<file path="src/rtl/jtag_dma_controller.sv">
`timescale 1ns/1ps
`default_nettype none
// ============================================================================
// Module      : jtag_dma_controller
// Description : Bus-master DMA sequencer behind the JTAG chain-1 command
//               register. One burst per launch toggle, buffer <-> system bus.
//               Optional watchdog enabled by defining JTAG_DMA_TIMEOUT_EN.
// Revision    : 1.0 - initial release
// ============================================================================
module jtag_dma_controller #(
  parameter int BUF_ADDR_W     = 5,
  parameter int TIMEOUT_CYCLES = 1024
) (
  input  logic                  clock,
  input  logic                  reset,
  input  logic                  start_toggle_in,
  input  logic                  read_not_write_in,
  input  logic [31:0]           address_in,
  input  logic [7:0]            burst_size_in,
  input  logic [3:0]            byte_enables_in,
  output logic [BUF_ADDR_W-1:0] buffer_address_out,
  input  logic [31:0]           buffer_data_in,
  output logic [31:0]           buffer_data_out,
  output logic                  buffer_write_enable_out,
  output logic                  request_out,
  input  logic                  grant_in,
  output logic                  begin_transaction_out,
  output logic [31:0]           address_data_out,
  output logic [3:0]            byte_enables_out,
  output logic [7:0]            burst_size_out,
  output logic                  read_n_write_out,
  output logic                  data_valid_out,
  output logic                  end_transaction_out,
  input  logic [31:0]           address_data_in,
  input  logic                  data_valid_in,
  input  logic                  busy_in,
  input  logic                  end_transaction_in,
  input  logic                  error_in,
  output logic                  busy_out,
  output logic                  error_out,
  output logic                  done_toggle_out
);

  typedef enum logic [2:0] {
    S_IDLE    = 3'd0,
    S_REQUEST = 3'd1,
    S_INIT    = 3'd2,
    S_WRITE   = 3'd3,
    S_READ    = 3'd4,
    S_END     = 3'd5
  } state_t;

  localparam int c_MAX_BURST = (1 << BUF_ADDR_W) - 1;

  state_t                r_state;
  state_t                w_next;
  logic                  r_sync1;
  logic                  r_sync2;
  logic                  r_prev;
  logic [31:0]           r_addr;
  logic [7:0]            r_burst;
  logic                  r_rnw;
  logic [3:0]            r_be;
  logic [BUF_ADDR_W-1:0] r_ptr;
  logic                  r_full;
  logic                  r_error;
  logic                  r_done;

  logic                  w_launch;
  logic [7:0]            w_burst_clamped;
  logic [BUF_ADDR_W-1:0] w_last_idx;
  logic                  w_set_error;
  logic                  w_accept;
  logic                  w_rd_store;
  logic                  w_timeout;

  assign w_launch   = r_sync2 ^ r_prev;
  assign w_last_idx = BUF_ADDR_W'(r_burst);

  // The buffer bounds the burst; a larger request is cut to the buffer depth.
  generate
    if (BUF_ADDR_W < 8) begin : g_clamp
      assign w_burst_clamped = (burst_size_in > 8'(c_MAX_BURST)) ? 8'(c_MAX_BURST) : burst_size_in;
    end else begin : g_noclamp
      assign w_burst_clamped = burst_size_in;
    end
  endgenerate

`ifdef JTAG_DMA_TIMEOUT_EN
  localparam int c_TMR_W = $clog2(TIMEOUT_CYCLES + 1);

  logic [c_TMR_W-1:0] r_timer;
  logic               w_timer_clear;

  // Any sign of progress restarts the watchdog.
  assign w_timer_clear = (r_state == S_IDLE) || (w_next != r_state) || w_accept ||
                         ((r_state == S_READ) && data_valid_in);
  assign w_timeout     = (r_state != S_IDLE) && (r_timer >= c_TMR_W'(TIMEOUT_CYCLES - 1));

  always_ff @(posedge clock or posedge reset) begin
    if (reset) begin
      r_timer <= '0;
    end else if (w_timer_clear) begin
      r_timer <= '0;
    end else begin
      r_timer <= r_timer + 1'b1;
    end
  end
`else
  // Watchdog compiled out: the controller waits indefinitely for the bus.
  assign w_timeout = (TIMEOUT_CYCLES < 0);
`endif

  always_comb begin
    w_next                  = r_state;
    w_set_error             = 1'b0;
    w_accept                = 1'b0;
    w_rd_store              = 1'b0;
    request_out             = 1'b0;
    begin_transaction_out   = 1'b0;
    address_data_out        = '0;
    byte_enables_out        = '0;
    burst_size_out          = '0;
    read_n_write_out        = 1'b0;
    data_valid_out          = 1'b0;
    end_transaction_out     = 1'b0;
    buffer_address_out      = '0;
    buffer_data_out         = '0;
    buffer_write_enable_out = 1'b0;
    case (r_state)
      S_IDLE: begin
        if (w_launch) w_next = S_REQUEST;
      end
      S_REQUEST: begin
        request_out = 1'b1;
        if (w_timeout) begin
          w_set_error = 1'b1;
          w_next      = S_IDLE;
        end else if (grant_in) begin
          w_next = S_INIT;
        end
      end
      S_INIT: begin
        // Buffer address 0 is presented here so word 0 arrives on WRITE entry.
        request_out           = 1'b1;
        begin_transaction_out = 1'b1;
        address_data_out      = r_addr;
        byte_enables_out      = r_be;
        burst_size_out        = r_burst;
        read_n_write_out      = r_rnw;
        if (error_in) begin
          w_set_error = 1'b1;
          w_next      = S_END;
        end else begin
          w_next = r_rnw ? S_READ : S_WRITE;
        end
      end
      S_WRITE: begin
        data_valid_out     = 1'b1;
        address_data_out   = buffer_data_in;
        buffer_address_out = r_ptr;
        if (error_in) begin
          w_set_error = 1'b1;
          w_next      = S_END;
        end else if (!busy_in) begin
          // Prefetch the next word so accepted words stream without bubbles.
          w_accept           = 1'b1;
          buffer_address_out = r_ptr + 1'b1;
          if (r_ptr == w_last_idx) w_next = S_END;
        end else if (w_timeout) begin
          w_set_error = 1'b1;
          w_next      = S_END;
        end
      end
      S_READ: begin
        buffer_address_out = r_ptr;
        buffer_data_out    = address_data_in;
        if (error_in) begin
          w_set_error = 1'b1;
          w_next      = end_transaction_in ? S_IDLE : S_END;
        end else begin
          if (data_valid_in && !r_full) begin
            w_rd_store              = 1'b1;
            buffer_write_enable_out = 1'b1;
          end
          if (end_transaction_in) begin
            w_next = S_IDLE;
          end else if (w_timeout) begin
            w_set_error = 1'b1;
            w_next      = S_END;
          end
        end
      end
      S_END: begin
        end_transaction_out = 1'b1;
        w_next              = S_IDLE;
      end
      default: begin
        w_next = S_IDLE;
      end
    endcase
  end

  always_ff @(posedge clock or posedge reset) begin
    if (reset) begin
      r_state <= S_IDLE;
      r_sync1 <= 1'b0;
      r_sync2 <= 1'b0;
      r_prev  <= 1'b0;
      r_addr  <= '0;
      r_burst <= '0;
      r_rnw   <= 1'b0;
      r_be    <= '0;
      r_ptr   <= '0;
      r_full  <= 1'b0;
      r_error <= 1'b0;
      r_done  <= 1'b0;
    end else begin
      r_sync1 <= start_toggle_in;
      r_sync2 <= r_sync1;
      r_prev  <= r_sync2;
      r_state <= w_next;
      if ((r_state == S_IDLE) && w_launch) begin
        r_addr  <= address_in;
        r_burst <= w_burst_clamped;
        r_rnw   <= read_not_write_in;
        r_be    <= byte_enables_in;
        r_error <= 1'b0;
      end else if (w_set_error) begin
        r_error <= 1'b1;
      end
      if (r_state == S_INIT) begin
        r_ptr  <= '0;
        r_full <= 1'b0;
      end else if (w_accept) begin
        r_ptr <= r_ptr + 1'b1;
      end else if (w_rd_store) begin
        // Hold the pointer at the last slot so surplus read words are dropped.
        if (r_ptr == w_last_idx) r_full <= 1'b1;
        else                     r_ptr  <= r_ptr + 1'b1;
      end
      if ((r_state != S_IDLE) && (w_next == S_IDLE)) r_done <= ~r_done;
    end
  end

  assign busy_out        = (r_state != S_IDLE);
  assign error_out       = r_error;
  assign done_toggle_out = r_done;

endmodule
`default_nettype wire

</file>
<file path="config.mk">
export PLATFORM = asap7
export DESIGN_NAME = jtag_dma_controller
export DESIGN_NICKNAME = d
export VERILOG_FILES = /design/src/rtl/jtag_dma_controller.sv
export SDC_FILE = /design/constraint.sdc
export NUM_CORES = 1
export LEC_CHECK = 0
export ABC_CLOCK_PERIOD_IN_PS = 370
export BUFFER_PORTS_ARGS = -buffer_cell BUFx2_ASAP7_75t_R
export CORE_MARGIN = 1.5
export CORE_UTILIZATION = 47
export CORNER = TC
export DETAILED_ROUTE_END_ITERATION = 6
export PLACE_DENSITY = 0.85
export RECOVER_POWER = 100
export SYNTH_ARGS = -nofsm -noshare
export SYNTH_HDL_FRONTEND = slang
export SYNTH_SLANG_ARGS = --single-unit
export TNS_END_PERCENT = 50
</file>
<file path="constraint.sdc">
# times in ps, capacitances in fF
create_clock -name clock -period 370 [get_ports clock]
set_clock_uncertainty 5 [all_clocks]
set_input_delay 37 -clock clock [delete_from_list [all_inputs] [get_ports clock]]
set_output_delay 37 -clock clock [all_outputs]
set_load 2 [all_outputs]
</file>
# Word level (Yosys, flattened, before mapping)
# Index checks and enable logic that the tools add are counted.
[word_totals]
reg_bits = 59
latchBits = 0
ram_bits = 0
mem_bits_ro = 0
inputBits = 117
out_inout_bits = 90
elab_cells = 81
mem_count = 0
[classes]
n_addsub = 1
multipliers = 0
n_div = 0
n_lt_le_gt_ge = 1
n_eq_ne = 8
n_shift = 0
n_mux = 42
bitwise = 2
reduce_logical = 15
[op_table]
columns = ["op", "count"]
rows = [
  ["$pmux 32 s2", 1],
  ["$mux 32", 1],
  ["$mux 3", 10],
  ["$mux 5", 6],
  ["$mux 1", 19],
  ["$mux 8", 2],
  ["$pmux 3 s5", 1],
  ["$pmux 5 s2", 1],
  ["$gt 8x5->1 const B", 1],
  ["$eq 3x2->1 const B", 2],
  ["$eq 3x3->1 const B", 2],
  ["$logic_not 3->1", 2],
  ["$reduce_bool 2->1", 3],
  ["$reduce_bool 3->1", 2],
  ["$add 5x1->5 const B", 1],
  ["$eq 5x5->1", 1],
  ["$mux 4", 1],
  ["$eq 3x1->1 const B", 1],
  ["$logic_and 1x1->1", 3],
  ["$ne 3x2->1 const B", 1],
  ["$reduce_and 3->1", 1],
  ["$reduce_or 3->1", 1],
  ["$ne 2x1->1 const B", 1],
  ["$reduce_and 2->1", 1],
  ["4 further kinds", 4],
]

# Longest topological paths before layout
[logic_depth]
ltp_word = 8
depth_mapped = 7
depth_no_buf = 5

# Worst setup path after synthesis
# No wires, ideal clock.
[synth_timing]
path_type = "register -> output"
start = "register r_state[2]"
end = "output port address_data_out[24]"
t_arrival_ps = 256.7
t_required_ps = 328.0
setup_slack_ps = 71.3
path_stages_with_launch = 8
path_buffers = 3
cell_sequence = "DFFASRHQNx1 -> INVx1 -> BUFx2 -> OR3x1 -> BUFx3 -> INVx3 -> BUFx3 -> AO22x1"
[synth_via]
elab_chain_cells = 2
word_cells_on_any_way = 3
classes_between = "2 x eq/ne; 1 x mux"
[synth_lines]
columns = ["element", "line", "source"]
rows = [
  ["start: declaration", "55", "state_t r_state;"],
  ["start signal: assignment", "222", "r_state <= w_next;"],
  ["$eq 3x2->1", "130", "case (r_state)"],
  ["$pmux 32 s2 (*)", "130", ""],
  ["end: declaration", "28", "output logic [31:0] address_data_out,"],
]
# Every way passes the cells marked *; elsewhere a longest branch is shown, timed or not.

# Worst setup path in the final report
[layout_timing]
start = "register r_state[0]"
end = "output port buffer_address_out[2]"
[layout_via]
elab_chain_cells = 2
word_cells_on_any_way = 3
classes_between = "2 x eq/ne; 1 x mux"
[layout_lines]
columns = ["element", "line", "source"]
rows = [
  ["$eq 3x3->1 / $eq 3x2->1 (equally long branches)", "130", ""],
  ["$pmux 5 s2 (*)", "130", ""],
  ["end: declaration", "21", "output logic [BUF_ADDR_W-1:0] buffer_address_out,"],
]
# Marked as above.

==> results.txt <==
Core area: 103 sq um
Fill count: 498
Worst-skew pair later-pin latency: 59 ps
Syn_area_per_cell: 0.132 sq um
Final #Nets: 815
CP Data Required Time: 328 ps
Tightest Hold Check Type: in2reg
Worst Path Arrival: 318 ps
Root Buffer: BUFx2
WL/cell: 1.98 microns
Clock buffer depth: 2
1st-pass router iterations: 4
Synthesis-to-finish area growth: 47.7%
Global-route usage over all layers: 9.52%
Pin count of the biggest net entering global routing: 57
Final Cycle Share: 97.2%
Internal power: 0.000622 W
Multi-input gate area: 24.0 sq um
Failing checks: max-capacitance violations, max-slew violations
Post-synth top area cell: DFFASRHQNx1
Peak per-stage delay on the critical path: 83 ps
Post-synth cell types: 30
Seq pwr share: 33.0%
Period minus WS final: 360 ps
CP endpoint kind: output pin
Asr flop ratio synth: 100%
Length of routed wiring on M2: 501 microns
Synth area leaders: DFFASRHQNx1, OA21x2, AO22x1
Register area: 21.2 sq um
Synth warn: 1
VDD IR max: 5.98 mV
Mapped cell area: 50.3 sq um
M4 routed WL: 246 microns
Pwr per Cell Area: 13800 nW/um^2
PnR Total Power: 0.00103 W
Top FF cell, synth: DFFASRHQNx1
Clock share of power: 8.2%
Total negative slack: 0 ps
Flops & latches, synth: 56
Vias per cell: 6.42
H-tree lvl count: 2
CTS tree: done
First-pass GRT wire length: 2280 microns
DR iter-0 viols: 100
Die Width: 13.3 microns
Max-Cap Viols: 1
Most frequent cell after synthesis: DFFASRHQNx1
Routed WL: 1530 microns
Slew Limit Fails: 57
Die Area: 178 sq um
Finished Layout Cells: 773
Fmax: 2780 MHz
Post-synth top area share: 42.2%
Fraction of layout cells with a size suffix above 1: 53.8%
Switching share of total power: 39.5%
Highest routed layer: M5
Starting Density: 48.8%
Pleak: 58.5 nW
CP Cell Sequence: BUFx3 > AND2x2 > AND2x4 > AOI21x1 > OAI21x1 > AO32x1 > BUFx2
Synth cell count leaders: DFFASRHQNx1, INVx1, OA21x2
Final Setup Violations: 0
Finished Core Util: 72.1%
I/O Buffers: 203
Clock Pin Slew Worst Setup and Hold Paths: 50 ps
Ports: 207
Gate power share: 58.8%
Antenna viol nets, final: 0
ANT cells: 0
Via Count: 4966
CP max FO: 5
Sink Count: 56
Gpl congestion: 0.557
Drc violations: 0
NetSw: 0.000405 W
Least-Margin Pin Slew: 487 ps
GRT overflow: 0
Final Hold Viols: 0
Sequential-to-total area share from yosys stat: 42.2%
Final Cell Area: 74.2 sq um
TritonCTS buffer count: 5
Dpl cell area: 67.9 sq um
Placed cells: 690
Worst rel slew slack: -52.1%
Crit start category: register
Post-Syn Instances: 380
Num rows: 37
Critical path class: reg2out
Die Ht: 13.3 microns
Run status: finished, violations left
HPWL Detailed: 1130 microns
Number of global-route vias before repair: 4466
WL M3: 707 microns
Slowest CP cell: DFFASRHQNx1
==> cell usage in the layout (no fill, tap or decap), drive strengths merged, types with 6 or more instances in the layout <==
| master | netlist | final |
|---|---|---|
| AND2 | 15 | 15 |
| AND3 | 39 | 39 |
| AO21 | 38 | 38 |
| AO22 | 32 | 32 |
| BUF | 33 | 293 |
| DFFASRHQN | 56 | 56 |
| INV | 55 | 57 |
| NAND2 | 14 | 14 |
| NOR2 | 9 | 9 |
| OA21 | 50 | 50 |
| OR3 | 7 | 7 |
| TIEHI | 1 | 56 |
| XOR2 | 6 | 6 |
==> metal layers <==
| layer | global-route usage [%] | vias up |
|---|---|---|
| M7 | 0 | - |
| M4 | 4.97 | 86 |
| M2 | 20.4 | 2554 |
| M5 | 2.69 | 0 |
| M6 | 0 | 0 |
| M3 | 18.6 | 461 |
| M1 | - | 1865 |
==> worst max-delay path: cells and delay by family (launching register included) <==
family / cells / cell delay, ps
flops: 1 / 83
buf+inv: 2 / 52
compound gates: 3 / 81
simple gates: 2 / 42
==> state kept, by name, indices dropped and copies added, names as in the netlist, 3 cells and up <==
register / cells
r_addr: 32
r_be: 4
r_burst: 5
r_ptr: 5
r_state: 3
==> power groups by stage <==
stage / clock network [W] / registers [W] / logic (W)
after detailed placement: 0 / 0.000346 / 0.000580
after floorplan: 0 / 0.000337 / 0.000468
after CTS: 0.0000844 / 0.000339 / 0.000590
after global placement: 0 / 0.000344 / 0.000573
final: 0.0000842 / 0.000339 / 0.000604
after global routing: 0.0000888 / 0.000345 / 0.000633
==> stage by stage <==
stage          worst slack [ps]  hold slack (ps)
6_report                   10.4             2.03
5_1_grt                  -0.945            0.205
3_3_place_gp               64.1             37.7
4_1_cts                   0.260             1.31
2_1_floorplan              71.3             21.6
3_5_place_dp               60.0             37.6
==> layout make-up <==
type | count | share of cell area [%]
Clock buffer | 7 | 0.864
Clock inverter | 1 | 0.0982
Inverter | 55 | 3.36
Multi-Input combinational cell | 234 | 32.4
Sequential cell | 56 | 28.6
Tap cell | 74 | 2.91
Tie cell | 59 | 3.48
Timing Repair Buffer | 286 | 28.2
Timing Repair inverter | 1 | 0.118
==> path summary, 6_finish.rpt <==
check | startpoint | cells past startpoint | slack, ps | end
min in group asynchronous | reset | 2 | 84 | r_state[1]
worst max-delay path | r_state[0] | 7 | 10 | buffer_address_out[2]
max in group asynchronous | reset | 2 | 188 | r_ptr[3]
worst min register to register | r_sync1 | 1 | 37 | r_sync2
worst min-delay path | byte_enables_in[0] | 3 | 2 | r_be[0]
worst max register to register | r_ptr[0] | 5 | 58 | r_ptr[1]
==> cells by family after synthesis <==
kind of cell	Yosys count	synth area share, %
xor gates and xnor gates	8	2.58
DFF	56	42.2
buffers and inverters	88	9.98
other	2	0.174
and+or+nand+nor	90	15.9
AOI/OAI and AO/OA	136	29.2
==> what timing repair did <==
action | 4_1_cts | 5_1_grt
pin swaps | 0 | 1
cloned | 0 | 1
hold buffers | 41 | 32
hold endpoints to repair | 39 | 32
setup buffers | 0 | 1
resized for setup | 1 | 8
endpoints found under the setup margin | 38 | 41
Power figures use the tool's default switching activity.
